File: config.mk
export PLATFORM = ihp-sg13g2
export DESIGN_NAME = gj_elim_scheduler_flat
export DESIGN_NICKNAME = d
export VERILOG_FILES = /design/src/rtl/gj_pkg.sv /design/src/rtl/gj_elim_scheduler_if.sv /design/src/rtl/gj_pair_gen.sv /design/src/rtl/gj_elim_scheduler.sv /design/src/flat_wrapper.sv
export SDC_FILE = /design/constraint.sdc
export NUM_CORES = 1
export LEC_CHECK = 0
export BUFFER_PORTS_ARGS = -buffer_cell sg13g2_buf_2
export CAP_MARGIN = 20
export CORE_MARGIN = 24
export CORE_UTILIZATION = 55
export CTS_CLUSTER_SIZE = 6
export DETAILED_ROUTE_END_ITERATION = 10
export PLACE_DENSITY = 0.8
export SYNTH_ARGS = -nofsm -noshare
export SYNTH_HDL_FRONTEND = slang
export SYNTH_SLANG_ARGS = --single-unit
File: constraint.sdc
create_clock -name clk -period 2.3 [get_ports clk]
set_input_delay 0.23 -clock clk [delete_from_list [all_inputs] [get_ports clk]]
set_output_delay 0.23 -clock clk [all_outputs]
set_load 0.005 [all_outputs]
File: src/rtl/gj_pkg.sv
// Shared types and constants for the Gauss-Jordan elimination scheduler.
package gj_pkg;

  localparam int N_DEFAULT = 5;

  localparam logic PHASE_FWD = 1'b0;
  localparam logic PHASE_BWD = 1'b1;

  localparam logic LSU_LOAD  = 1'b0;
  localparam logic LSU_STORE = 1'b1;

  typedef enum logic [2:0] {
    ST_IDLE,
    ST_LOAD,
    ST_FWD_ISSUE,
    ST_FWD_WAIT,
    ST_BWD_ISSUE,
    ST_BWD_WAIT,
    ST_STORE,
    ST_DONE
  } state_t;

endpackage

File: src/rtl/gj_elim_scheduler_if.sv
// Control/handshake bundle between the scheduler (master) and its environment:
// host start/status, RAM load/store unit and row-op datapath.
interface gj_elim_scheduler_if #(
  parameter int IDX_W = 3,
  parameter int CNT_W = 5
);
  logic             start;
  logic             busy;
  logic             done;
  logic             singular;
  logic             lsu_go;
  logic             lsu_dir;
  logic             lsu_done;
  logic             op_valid;
  logic             op_ready;
  logic [IDX_W-1:0] op_pivot;
  logic [IDX_W-1:0] op_target;
  logic             op_phase;
  logic             op_done;
  logic             op_zero;
  logic [CNT_W-1:0] op_count;

  modport master (
    input  start, lsu_done, op_ready, op_done, op_zero,
    output busy, done, singular, lsu_go, lsu_dir,
           op_valid, op_pivot, op_target, op_phase, op_count
  );

  modport slave (
    output start, lsu_done, op_ready, op_done, op_zero,
    input  busy, done, singular, lsu_go, lsu_dir,
           op_valid, op_pivot, op_target, op_phase, op_count
  );
endinterface

File: src/rtl/gj_pair_gen.sv
// Pivot/target row index generator. Direction is latched by the init pulse,
// so step only has to say "advance".
module gj_pair_gen
  import gj_pkg::*;
#(
  parameter int N     = N_DEFAULT,
  parameter int IDX_W = 3
) (
  input  logic             clk,
  input  logic             rst,
  input  logic             init_fwd,
  input  logic             init_bwd,
  input  logic             step,
  output logic [IDX_W-1:0] p,
  output logic [IDX_W-1:0] t,
  output logic             last_fwd,
  output logic             last_bwd
);

  localparam logic [IDX_W-1:0] LAST = IDX_W'(N - 1);

  logic [IDX_W-1:0] p_d, p_q, t_d, t_q;
  logic             dir_d, dir_q;

  // Next pair: forward walks t up then bumps p, backward walks t down then drops p.
  always_comb begin
    p_d   = p_q;
    t_d   = t_q;
    dir_d = dir_q;
    if (init_fwd) begin
      p_d   = '0;
      t_d   = IDX_W'(1);
      dir_d = PHASE_FWD;
    end else if (init_bwd) begin
      p_d   = LAST;
      t_d   = IDX_W'(N - 2);
      dir_d = PHASE_BWD;
    end else if (step) begin
      if (dir_q == PHASE_FWD) begin
        if (t_q < LAST) begin
          t_d = t_q + 1'b1;
        end else begin
          p_d = p_q + 1'b1;
          t_d = p_q + IDX_W'(2);
        end
      end else begin
        if (t_q != '0) begin
          t_d = t_q - 1'b1;
        end else begin
          p_d = p_q - 1'b1;
          t_d = p_q - IDX_W'(2);
        end
      end
    end
  end

  // Index registers.
  always_ff @(posedge clk or posedge rst) begin
    if (rst) begin
      p_q   <= '0;
      t_q   <= '0;
      dir_q <= PHASE_FWD;
    end else begin
      p_q   <= p_d;
      t_q   <= t_d;
      dir_q <= dir_d;
    end
  end

  assign p        = p_q;
  assign t        = t_q;
  assign last_fwd = (p_q == IDX_W'(N - 2)) && (t_q == LAST);
  assign last_bwd = (p_q == IDX_W'(1)) && (t_q == '0);

endmodule

File: src/rtl/gj_elim_scheduler.sv
// Gauss-Jordan inversion sequencer: load, forward ops, backward ops, store.
//
// state        | meaning
// ST_IDLE      | waiting for start after reset
// ST_LOAD      | RAM->matrix load in flight
// ST_FWD_ISSUE | forward row op offered on op_valid
// ST_FWD_WAIT  | forward op accepted, waiting for op_done
// ST_BWD_ISSUE | backward row op offered on op_valid
// ST_BWD_WAIT  | backward op accepted, waiting for op_done
// ST_STORE     | matrix->RAM store in flight
// ST_DONE      | run finished (singular tells why); start re-arms
module gj_elim_scheduler
  import gj_pkg::*;
#(
  parameter int N     = N_DEFAULT,
  parameter int IDX_W = 3,
  parameter int CNT_W = 5
) (
  input logic               clk,
  input logic               rst,
  gj_elim_scheduler_if.master bus
);

  state_t           state_d, state_q;
  logic             busy_d, busy_q;
  logic             done_d, done_q;
  logic             singular_d, singular_q;
  logic             lsu_go_d, lsu_go_q;
  logic             lsu_dir_d, lsu_dir_q;
  logic             op_valid_d, op_valid_q;
  logic             phase_d, phase_q;
  logic [CNT_W-1:0] cnt_d, cnt_q;
  logic             init_fwd, init_bwd, step;
  logic [IDX_W-1:0] pivot, target;
  logic             last_fwd, last_bwd;

  gj_pair_gen #(.N(N), .IDX_W(IDX_W)) u_pair (
    .clk      (clk),
    .rst      (rst),
    .init_fwd (init_fwd),
    .init_bwd (init_bwd),
    .step     (step),
    .p        (pivot),
    .t        (target),
    .last_fwd (last_fwd),
    .last_bwd (last_bwd)
  );

  // Next-state and next-output decode; stray handshakes outside their state fall to defaults.
  always_comb begin
    state_d    = state_q;
    busy_d     = busy_q;
    done_d     = done_q;
    singular_d = singular_q;
    lsu_go_d   = 1'b0;
    lsu_dir_d  = lsu_dir_q;
    op_valid_d = op_valid_q;
    phase_d    = phase_q;
    cnt_d      = cnt_q;
    init_fwd   = 1'b0;
    init_bwd   = 1'b0;
    step       = 1'b0;
    unique case (state_q)
      ST_IDLE, ST_DONE: if (bus.start) begin
        done_d     = 1'b0;
        singular_d = 1'b0;
        cnt_d      = '0;
        busy_d     = 1'b1;
        lsu_go_d   = 1'b1;
        lsu_dir_d  = LSU_LOAD;
        state_d    = ST_LOAD;
      end
      ST_LOAD: if (bus.lsu_done) begin
        init_fwd   = 1'b1;
        phase_d    = PHASE_FWD;
        op_valid_d = 1'b1;
        state_d    = ST_FWD_ISSUE;
      end
      ST_FWD_ISSUE, ST_BWD_ISSUE: if (bus.op_ready) begin
        op_valid_d = 1'b0;
        state_d    = (state_q == ST_FWD_ISSUE) ? ST_FWD_WAIT : ST_BWD_WAIT;
      end
      ST_FWD_WAIT, ST_BWD_WAIT: if (bus.op_done) begin
        if (bus.op_zero) begin
          // Abort without storing so the RAM keeps the original matrix.
          singular_d = 1'b1;
          busy_d     = 1'b0;
          done_d     = 1'b1;
          state_d    = ST_DONE;
        end else begin
          cnt_d = cnt_q + 1'b1;
          if (state_q == ST_FWD_WAIT) begin
            op_valid_d = 1'b1;
            if (last_fwd) begin
              init_bwd = 1'b1;
              phase_d  = PHASE_BWD;
              state_d  = ST_BWD_ISSUE;
            end else begin
              step    = 1'b1;
              state_d = ST_FWD_ISSUE;
            end
          end else if (last_bwd) begin
            lsu_go_d  = 1'b1;
            lsu_dir_d = LSU_STORE;
            state_d   = ST_STORE;
          end else begin
            step       = 1'b1;
            op_valid_d = 1'b1;
            state_d    = ST_BWD_ISSUE;
          end
        end
      end
      ST_STORE: if (bus.lsu_done) begin
        busy_d  = 1'b0;
        done_d  = 1'b1;
        state_d = ST_DONE;
      end
      default: state_d = ST_IDLE;
    endcase
  end

  // FSM state and registered outputs.
  always_ff @(posedge clk or posedge rst) begin
    if (rst) begin
      state_q    <= ST_IDLE;
      busy_q     <= 1'b0;
      done_q     <= 1'b0;
      singular_q <= 1'b0;
      lsu_go_q   <= 1'b0;
      lsu_dir_q  <= LSU_LOAD;
      op_valid_q <= 1'b0;
      phase_q    <= PHASE_FWD;
      cnt_q      <= '0;
    end else begin
      state_q    <= state_d;
      busy_q     <= busy_d;
      done_q     <= done_d;
      singular_q <= singular_d;
      lsu_go_q   <= lsu_go_d;
      lsu_dir_q  <= lsu_dir_d;
      op_valid_q <= op_valid_d;
      phase_q    <= phase_d;
      cnt_q      <= cnt_d;
    end
  end

  assign bus.busy      = busy_q;
  assign bus.done      = done_q;
  assign bus.singular  = singular_q;
  assign bus.lsu_go    = lsu_go_q;
  assign bus.lsu_dir   = lsu_dir_q;
  assign bus.op_valid  = op_valid_q;
  assign bus.op_pivot  = pivot;
  assign bus.op_target = target;
  assign bus.op_phase  = phase_q;
  assign bus.op_count  = cnt_q;

endmodule
File: src/flat_wrapper.sv
// flat-port wrapper written by rule: the top's interface ports become plain ports
module gj_elim_scheduler_flat import gj_pkg::*;
#(
  parameter int N     = N_DEFAULT,
  parameter int IDX_W = 3,
  parameter int CNT_W = 5
)
  (clk, rst, bus_start, bus_lsu_done, bus_op_ready, bus_op_done, bus_op_zero, bus_busy, bus_done, bus_singular, bus_lsu_go, bus_lsu_dir, bus_op_valid, bus_op_pivot, bus_op_target, bus_op_phase, bus_op_count);
  gj_elim_scheduler_if #(.IDX_W(IDX_W), .CNT_W(CNT_W)) bus_i ();
  input logic clk;
  input logic rst;
  input wire logic [$bits(bus_i.start)-1:0] bus_start;
  input wire logic [$bits(bus_i.lsu_done)-1:0] bus_lsu_done;
  input wire logic [$bits(bus_i.op_ready)-1:0] bus_op_ready;
  input wire logic [$bits(bus_i.op_done)-1:0] bus_op_done;
  input wire logic [$bits(bus_i.op_zero)-1:0] bus_op_zero;
  output wire logic [$bits(bus_i.busy)-1:0] bus_busy;
  output wire logic [$bits(bus_i.done)-1:0] bus_done;
  output wire logic [$bits(bus_i.singular)-1:0] bus_singular;
  output wire logic [$bits(bus_i.lsu_go)-1:0] bus_lsu_go;
  output wire logic [$bits(bus_i.lsu_dir)-1:0] bus_lsu_dir;
  output wire logic [$bits(bus_i.op_valid)-1:0] bus_op_valid;
  output wire logic [$bits(bus_i.op_pivot)-1:0] bus_op_pivot;
  output wire logic [$bits(bus_i.op_target)-1:0] bus_op_target;
  output wire logic [$bits(bus_i.op_phase)-1:0] bus_op_phase;
  output wire logic [$bits(bus_i.op_count)-1:0] bus_op_count;
  assign bus_i.start = bus_start;
  assign bus_i.lsu_done = bus_lsu_done;
  assign bus_i.op_ready = bus_op_ready;
  assign bus_i.op_done = bus_op_done;
  assign bus_i.op_zero = bus_op_zero;
  assign bus_busy = bus_i.busy;
  assign bus_done = bus_i.done;
  assign bus_singular = bus_i.singular;
  assign bus_lsu_go = bus_i.lsu_go;
  assign bus_lsu_dir = bus_i.lsu_dir;
  assign bus_op_valid = bus_i.op_valid;
  assign bus_op_pivot = bus_i.op_pivot;
  assign bus_op_target = bus_i.op_target;
  assign bus_op_phase = bus_i.op_phase;
  assign bus_op_count = bus_i.op_count;
  gj_elim_scheduler #(.N(N), .IDX_W(IDX_W), .CNT_W(CNT_W)) u_core (.clk(clk), .rst(rst), .bus(bus_i));
endmodule
## Yosys cells after proc, flatten, opt, wreduce, memory -nomap -nowiden

Cells that the tools add are included.

| word-level totals | value |
|---|---|
| bits in registers | 22 |
| output and inout bits | 18 |
| bits of input ports | 7 |

| operators by class | value |
|---|---|
| reductions and logical operators | 22 |
| magnitude comparators | 1 |
| mux-type cells | 75 |
| add/subtract/negate cells | 7 |
| equal/unequal tests | 24 |

Operators by type and width:

| cell | count |
|---|---|
| two-way mux 3 bit | 21 |
| two-way mux 1 bit | 41 |
| AND reduction 6 bit | 3 |
| != test 2 bit (second input constant) | 8 |
| == test 3 bit (second input constant) | 5 |
| two-way mux 5 bit | 3 |
| case mux 3 bit (5 select lines) | 1 |
| nonzero test 3 bit | 4 |
| case mux 5 bit (2 select lines) | 1 |
| AND reduction 5 bit | 2 |
| == test 3 x 2 -> 1 bit (second input constant) | 3 |
| case mux 1 bit (3 select lines) | 3 |
| != test 4 x 2 -> 1 bit (second input constant) | 2 |
| case mux 1 bit (2 select lines) | 4 |
| AND reduction 4 bit | 2 |
| adder 3 x 1 -> 3 bit (second input constant) | 2 |
| == test 3 x 1 -> 1 bit (second input constant) | 2 |
| logical NOT 3 bit | 2 |
| != test 2 x 1 -> 1 bit (second input constant) | 3 |
| nonzero test 2 bit | 3 |
| OR reduction 2 bit | 3 |
| subtractor 3 x 1 -> 3 bit (second input constant) | 2 |
| adder 5 x 1 -> 5 bit (second input constant) | 1 |
| adder 3 x 2 -> 3 bit (second input constant) | 1 |
| other kinds (6) | 7 |

## Depth between registers and ports, before layout

Gate-level depths: netlist of run 1.

| logic depth | value |
|---|---|
| depth in word-level cells | 10 |
| mapped depth | 7 |

## By module

A second synthesis of run 1 with hierarchy kept.

| unflattened totals | value |
|---|---|
| cell total of the unflattened synthesis | 196 |
| area, all modules | 2,799.4 um2 |

By module, submodules not included:

| module | cells each | instances | sequential area each (um2) | area an instance (um2) |
|---|---|---|---|---|
| gj_elim_scheduler | 131 | 1 | 734.8 | 1,895.9 |
| gj_pair_gen | 65 | 1 | 342.9 | 903.5 |

## Worst setup path before layout of run 1

Ideal clock, no wire load.

| timing | value |
|---|---|
| path type | input to register |
| start | in bus_op_zero |
| end | reg u_core.u_pair.p_q[0], in the netlist u_core.u_pair.p[0] |
| buffers on the path | 1 |
| arrival time | 1.052 ns |
| library setup time | 0.122 ns |
| required time | 2.178 ns |
| slack | 1.126 ns |
| cell stages on the path | 6 |
| path through | buf_2 nand3b_1 nor3_2 a22oi_1 o21ai_1 mux2_1 |

| on the way | value |
|---|---|
| cells in the longest elaborated chain, start to end | 5 |
| elaborated cells between the ends (all ways) | 12 |

Ends and longest elaborated chain:

| what | RTL line | source |
|---|---|---|
| from (decl) | flat_wrapper.sv:16 | `input wire logic [$bits(bus_i.op_zero)-1:0] bus_op_zero;` |
| two-way mux 1 bit | gj_elim_scheduler.sv:84 | `if (bus.op_zero) begin` |
| two-way mux 1 bit | gj_elim_scheduler.sv:83 | `ST_FWD_WAIT, ST_BWD_WAIT: if (bus.op_done) begin` |
| two-way mux 1 bit | gj_elim_scheduler.sv:63 | `unique case (state_q)` |
| != test 4 x 2 -> 1 bit (no line) (tied with other cells) | -- |  |
| AND reduction 3 bit (no line) / two-way mux 3 bit (equally long branches) | -- |  |
| to (signal assigned) | gj_pair_gen.sv:64 | `p_q <= p_d;` |
| to (decl) | gj_pair_gen.sv:22 | `logic [IDX_W-1:0] p_d, p_q, t_d, t_q;` |

Several ways; a longest one is shown, not always the timed one.
A chain may end at the register's enable or synchronous reset.

## Worst setup path after layout of run 1

| timing | value |
|---|---|
| start | reg u_core.state_q[1] |
| end | reg u_core.state_q[0] |

| on the way | value |
|---|---|
| cells in the longest elaborated chain, start to end | 5 |
| elaborated cells between the ends (all ways) | 21 |

Ends and longest elaborated chain:

| what | RTL line | source |
|---|---|---|
| from (decl) | gj_elim_scheduler.sv:24 | `state_t state_d, state_q;` |
| from (signal assigned) | gj_elim_scheduler.sv:135 | `state_q <= state_d;` |
| == test 3 x 2 -> 1 bit | gj_elim_scheduler.sv:63, gj_elim_scheduler.sv:92 |  |
| two-way mux 3 bit | gj_elim_scheduler.sv:92 | `if (state_q == ST_FWD_WAIT) begin` |
| two-way mux 3 bit | gj_elim_scheduler.sv:84 |  |
| two-way mux 3 bit | gj_elim_scheduler.sv:83 |  |
| case mux 3 bit (5 select lines) | gj_elim_scheduler.sv:63 |  |

Several ways; a longest one is shown, not always the timed one. The select of a mux whose other input is x is not followed.

==> impl_metrics.py, run 1 <==
metrics = {
    "floorplan": {
        "die_w_um": 118,
        "die_h_um": 118,
        "io_pins": 25,
        "core_um2": 4470,
        "dieArea_um2": 13800,
        "n_tap_cell": 0,
        "start_util": 0.597,
        "fp-row-count": 17,
    },
    "global_route": {
        "grtUsageTotal": 0.0512,
        "grt_max_degree": 9,
        "grt_pass1_wl_um": 8160,
        "gr-total-overflow": 0,
        "grt_pass1_vias": 1313,
        "antenna_found_initial": 0,
    },
    "sta": {
        "tns_ns": 0,
        "finalMaxSlewViolations": 0,
        "relSlewSlack": 0.878,
        "fin_skew_ns": 0.00454,
        "fmax_ghz": 0.736,
        "setup_slack_ns": 0.941,
        "setup_viol": 0,
        "min_period_over_period": 0.591,
        "fin_crit_ns": 1.36,
        "rsz0062_at_grt": "false",
        "worst_pin_slew_ns": 0.307,
        "drv_fanout": 0,
        "hold_viol": 0,
    },
    "critical_path": {
        "rr_endpoint": "u_core.state_q[0]",
        "required_ns": 2.37,
        "end_kind": "flop",
        "cp-start-kind": "flop",
        "rr_worst_depth": 7,
        "critical_path_class": "reg2reg",
        "r2r-start": "u_core.state_q[1]",
        "path_max_fanout": 8,
        "cp.arrival_ns": 1.43,
        "rrSetupSlack_ns": 0.94,
    },
    "synthesis": {
        "synth_comb_area_leader": "simple AND/OR/NAND/NOR gates",
        "netlist_instances": 179,
        "synth.area.top_cells": "dfrbpq_1, o21ai_1, mux2_1, nor2_1, inv_1",
        "syn-cell-area_um2": 2670,
        "synthTopCellsByCount": "o21ai_1, dfrbpq_1, inv_1",
        "synth_top_area_frac": 0.404,
        "yosysSeqAreaShare": 0.404,
        "muxShareOfSynthArea": 0.0544,
        "synthFlopType": "dfrbpq_1",
        "yosys_warnings": 1,
        "synthesis.nets": 186,
        "synthSimpleGateAreaFrac": 0.237,
        "yosysTopAreaCell": "dfrbpq_1",
        "yosysMostFrequentCell": "o21ai_1",
        "synth-compound-area-share": 0.181,
        "synthXorXnorAreaFrac": 0.0381,
        "synth-seq-cells": 22,
        "synth_cell_types": 31,
        "avgSynthCellArea_um2": 14.9,
    },
    "routing": {
        "viasPerCell": 6.55,
        "wirelength_metal2_um": 2810,
        "wl_um": 5160,
        "ant_nets": 0,
        "vias": 1382,
        "metal4WireLength_um": 116,
        "drtIter0Drc": 150,
        "drc": 0,
        "wl_metal3_um": 2230,
        "avgRoutedWirePerCell_um": 24.5,
        "dr.pass1.iters": 4,
    },
    "clocking": {
        "clock_sinks": 22,
        "clk_root_buffer_cell": "buf_4",
        "postCtsSetupBuffers": 0,
        "clock_latency_ns": 0.19,
        "ctsResizeCount": 0,
        "cts_buffers": 5,
        "cts_tree": "done",
        "clkTransAtPathRegs_ns": 0.05,
        "h-tree-depth": 2,
        "cts_hold_buf": 0,
        "clock_path_buffers": 2,
    },
    "pwr": {
        "p_total_mw": 1.70,
        "leakagePower_nw": 111,
        "power.density_nw_per_um2": 582,
        "irDropWorstVdd_mv": 4.03,
    },
    "placed_design": {
        "dp_slack_ns": 0.970,
        "io_buffers": 24,
        "dp_hpwl_um": 4070,
        "gp_congestion": 0.502,
    },
    "cells_and_area": {
        "fin_nets": 218,
        "drive_above_1_share": 0.156,
        "fillCellCount": 234,
        "syn2layout_area_growth_pct": 9.45,
        "utilization": 0.653,
        "num_antenna_cells": 0,
    },
    "min_path": {
        "min_to": "u_core.bus.op_valid",
        "hp-class": "in2reg",
        "min_from": "bus_op_ready",
        "hold_path_depth": 3,
    },
    "outcome": {
        "status": "complete, no violations",
    },
    "job": {
        "drv_cap": 0,
    },
}
-- where the power goes --
part           switching (mW)  internal, mW  total (mW)
logic                   0.380         0.329       0.709
clock network          0.0849        0.0827       0.168
registers               0.103         0.722       0.825
-- per-layer routing --
layer   vias to the layer above  global-route usage  part of all wire
Metal4                        2                   0             0.022
Metal3                       39              0.0771              0.43
Metal5                        -                   0           0.00097
Metal2                      641               0.134              0.55
Metal1                      700                   -                 -
-- layout make-up --
class                           count  area [um^2]  area share
Inverter                           17         92.5      0.0317
Clock inverter                      2         10.9     0.00373
Clock buffer                        5         72.6      0.0248
Timing Repair Buffer               36          305       0.104
Multi-Input combinational cell    129         1360       0.466
Sequential cell                    22         1080       0.369
-- how the worst max path moves through the flow --
stage / from / endpoint / slack (ns)
6_report: u_core.state_q[1] / u_core.state_q[0] / 0.94
5_1_grt: u_core.u_pair.t[1] / u_core.u_pair.t[2] / 0.82
4_1_cts: u_core.state_q[1] / u_core.state_q[0] / 0.95
3_5_place_dp: u_core.state_q[1] / u_core.state_q[0] / 0.97
3_3_place_gp: u_core.state_q[1] / u_core.bus.op_count[4] / 1.01
2_1_floorplan: bus_op_zero / u_core.u_pair.p[0] / 1.13
-- critical path: stages, from the launching register on --
cell and delay [ns]:
dfrbpq_1 0.22, buf_1 0.18, buf_1 0.17, nor2_1 0.08, a221oi_1 0.16, a21oi_1 0.09, a221oi_1 0.14, mux2_1 0.20
-- cell usage in the layout (no fill, tap or decap), types with 5 or more instances in the layout --
cell type	n
a21oi_1	10
nand2_1	12
a22oi_1	7
buf_1	12
inv_1	19
nor2b_1	7
a21o_1	5
nor2_1	14
dfrbpq_1	22
mux2_1	8
buf_4	5
buf_2	24
o21ai_1	23
nand2b_1	5
-- sequential cells by signal, indices dropped and copies added (netlist names) --
signal / flops
u_core.bus.op_count: 5
u_core.state_q: 3
u_core.u_pair.p: 3
u_core.u_pair.t: 3
u_core.bus.busy: 1
u_core.bus.done: 1
u_core.bus.lsu_dir: 1
u_core.bus.lsu_go: 1
u_core.bus.op_phase: 1
u_core.bus.op_valid: 1
u_core.bus.singular: 1
u_core.u_pair.dir_q: 1
-- cell families after synthesis --
logic type / Yosys count
AOI/OAI and AO/OA: 48
xor gates and xnor gates: 7
and+or+nand+nor: 66
muxes: 8
buffers and inverters: 28
DFF: 22
-- per-stage QoR --
step                      hold WS, ns  instances  instance area [um^2]
after global placement          0.278        204                  2840
after floorplan                 0.270        179                  2670
after detailed placement        0.288        204                  2840
after CTS                       0.282        211                  2920
after global routing            0.295        211                  2920
final                           0.282        211                  2920
Note: power is estimated with default switching activity, not from simulation.
==> run 2: changes to the inputs <==
- ABC_AREA: not set -> 1
- PLACE_DENSITY: 0.8 -> 0.81
- clock period: 2.3 -> 1.29 ns (I/O delays scaled with it)
==> run 2 against run 1 <==
Net effect: design area up 1.4%; sequential cell count unchanged; sequential share of layout area down 0.068 points; critical endpoint is now u_core.bus.op_count[4].
==> impl_metrics.py, run 2 <==
metrics = {
    "pwr": {
        "p_comb_frac": 0.446,
        "leakagePower_nw": 101,
        "irDropWorstVdd_mv": 13.3,
        "power_switching_mw": 1.11,
        "intPower_mw": 1.93,
        "power.density_nw_per_um2": 1020,
        "p_sw_frac": 0.365,
        "seqPwrFrac": 0.475,
        "clkPwrFrac": 0.079,
    },
    "job": {
        "drv_cap": 0,
    },
    "synthesis": {
        "syn-cell-area_um2": 2520,
        "synthesis.nets": 203,
        "yosysMostFrequentCell": "nand2_1",
        "avgSynthCellArea_um2": 12.9,
        "synth_top_area_frac": 0.427,
        "yosys_warnings": 1,
        "synth_cell_types": 25,
        "yosysSeqAreaShare": 0.427,
        "netlist_instances": 196,
        "synth.area.top_cells": "dfrbpq_1, nand2_1, o21ai_1, nor2_1, nand3_1",
        "synthTopCellsByCount": "nand2_1, dfrbpq_1, o21ai_1",
        "synth-seq-cells": 22,
        "yosysTopAreaCell": "dfrbpq_1",
        "synthFlopType": "dfrbpq_1",
    },
    "cells_and_area": {
        "num_antenna_cells": 0,
        "stdcell_count": 246,
        "fin_nets": 253,
        "drive_above_1_share": 0.228,
        "largest_register_ffs": 5,
        "fillCellCount": 228,
        "mostFrequentLayoutCell": "nand2_1",
        "final-seq-area_um2": 1090,
        "multi_input_area_um2": 1300,
        "mostFrequentLayoutCells": "nand2_1, buf_2, inv_1, o21ai_1, buf_1",
        "utilization": 0.681,
        "syn2layout_area_growth_pct": 17.4,
    },
    "global_route": {
        "gr-total-overflow": 0,
        "grt_max_degree": 9,
        "antenna_found_initial": 0,
        "grtUsageTotal": 0.0515,
        "grt_pass1_wl_um": 7910,
        "grt_pass1_vias": 1337,
    },
    "sta": {
        "setup_viol": 0,
        "relSlewSlack": 0.912,
        "min_period_over_period": 0.944,
        "worst_pin_slew_ns": 0.222,
        "drv_fanout": 0,
        "fin_crit_ns": 1.22,
        "hold_viol": 0,
        "fmax_ghz": 0.821,
        "fin_skew_ns": 0.0134,
        "tns_ns": 0,
        "finalMaxSlewViolations": 0,
    },
    "critical_path": {
        "cp-start-kind": "flop",
        "rr_endpoint": "u_core.bus.op_count[4]",
        "end_kind": "flop",
        "r2r-start": "u_core.state_q[2]",
        "path_max_fanout": 8,
        "critical_path_class": "reg2reg",
        "rr_worst_depth": 8,
        "rrSetupSlack_ns": 0.07,
        "required_ns": 1.36,
        "cp.arrival_ns": 1.29,
    },
    "routing": {
        "wl_um": 5000,
        "viasPerCell": 5.78,
        "drc": 0,
        "avgRoutedWirePerCell_um": 20.3,
        "dr.pass1.iters": 4,
        "metal4WireLength_um": 240,
        "drtIter0Drc": 92,
        "wl_metal3_um": 2180,
        "vias": 1422,
        "ant_nets": 0,
        "wirelength_metal2_um": 2580,
    },
    "placed_design": {
        "gp_congestion": 0.494,
        "io_buffers": 24,
        "dp_hpwl_um": 3880,
        "dp.cells": 226,
    },
    "floorplan": {
        "dieArea_um2": 13400,
        "io_pins": 25,
        "n_tap_cell": 0,
        "die_h_um": 116,
        "core_um2": 4350,
        "fp-row-count": 17,
        "die_w_um": 116,
        "start_util": 0.580,
    },
    "clocking": {
        "clock_sinks": 22,
        "clk_root_buffer_cell": "buf_2",
        "cts_buffers": 5,
        "clkTransAtPathRegs_ns": 0.08,
        "cts_tree": "done",
        "clock_path_buffers": 2,
        "h-tree-depth": 2,
        "cts_hold_buf": 0,
        "clock_latency_ns": 0.21,
    },
    "min_path": {
        "hold_path_depth": 3,
        "min_to": "u_core.bus.singular",
        "hp-class": "in2reg",
        "min_from": "bus_op_done",
    },
    "outcome": {
        "status": "complete, no violations",
    },
}
run 2: cell types whose count changed in the layout (fill, tap and decap cells not counted), sizes merged, moves of 4 or more:
cell	before	now
and3	4	0
a22oi	7	1
nand3	4	15
buf	41	50
nand2	12	54
inv	19	27
nor2	14	23
mux2	8	0
run 2: timing repair:
item                       4_1_cts  5_1_grt
setup buffers                    0       13
setup endpoints to repair        1       15
resized for setup                1       12
pin swaps                        0        6
run 2: final cells by class:
cell class | instances | share of cell area
repair buffers | 45 | 0.126
flip-flops and latches | 22 | 0.368
multi-input cells | 147 | 0.438
clock inverters | 2 | 0.00368
clock buffers | 5 | 0.0153
inverters | 25 | 0.0484
run 2: critical path, stage by stage (launching register included):
cell and delay (ns):
dfrbpq_2 0.23, nor2_1 0.14, nor2_1 0.10, nor2b_2 0.09, nand3_1 0.15, nand2_2 0.07, nand2_2 0.11, buf_1 0.10
o21ai_1 0.09
run 2: worst max-delay path by stage:
stage | end | depth (start not counted) | startpoint | slack (ns)
3_5_place_dp | u_core.u_pair.t[1] | 7 | u_core.state_q[2] | 0.04
6_report | u_core.bus.op_count[4] | 8 | u_core.state_q[2] | 0.07
3_3_place_gp | u_core.bus.op_count[4] | 7 | u_core.state_q[0] | 0.13
4_1_cts | u_core.bus.op_count[4] | 8 | u_core.state_q[2] | 0.006
5_1_grt | u_core.bus.op_count[3] | 8 | u_core.state_q[2] | -0.02
2_1_floorplan | u_core.u_pair.t[1] | 9 | u_core.u_pair.p[0] | 0.29
run 2: metal layers:
metal | track usage | share of wire | up-vias
Metal1 | - | - | 739
Metal2 | 0.129 | 0.52 | 642
Metal3 | 0.0822 | 0.44 | 41
Metal4 | 0 | 0.048 | 0
Metal5 | 0 | 0 | -
run 2: cells by family (layout without fill, tap and decap cells):
| family | Yosys count | after routing | share of synthesized area |
|---|---|---|---|
| xor gates and xnor gates | 6 | 6 | 0.0345 |
| DFF | 22 | 22 | 0.427 |
| buffers and inverters | 27 | 77 | 0.0655 |
| AOI/OAI and AO/OA | 32 | 32 | 0.121 |
| and+or+nand+nor | 109 | 109 | 0.352 |
run 2: power by group through the flow:
| stage | logic (mW) | registers, mW | clock network [mW] |
|---|---|---|---|
| 6_report | 1.35 | 1.44 | 0.239 |
| 5_1_grt | 1.52 | 1.47 | 0.271 |
| 4_1_cts | 1.24 | 1.42 | 0.243 |
| 3_5_place_dp | 1.24 | 1.44 | 0 |
| 3_3_place_gp | 1.19 | 1.42 | 0 |
| 2_1_floorplan | 0.864 | 1.41 | 0 |
run 2: stage by stage:
stage | hold WS, ns | total power [mW] | setup slack [ns] | cell area, um^2
2_1_floorplan | 0.250 | 2.28 | 0.291 | 2520
3_3_place_gp | 0.281 | 2.62 | 0.126 | 2780
3_5_place_dp | 0.280 | 2.67 | 0.0444 | 2780
4_1_cts | 0.124 | 2.90 | 0.00579 | 2840
5_1_grt | 0.119 | 3.26 | -0.0238 | 2960
6_report | 0.130 | 3.03 | 0.0718 | 2960
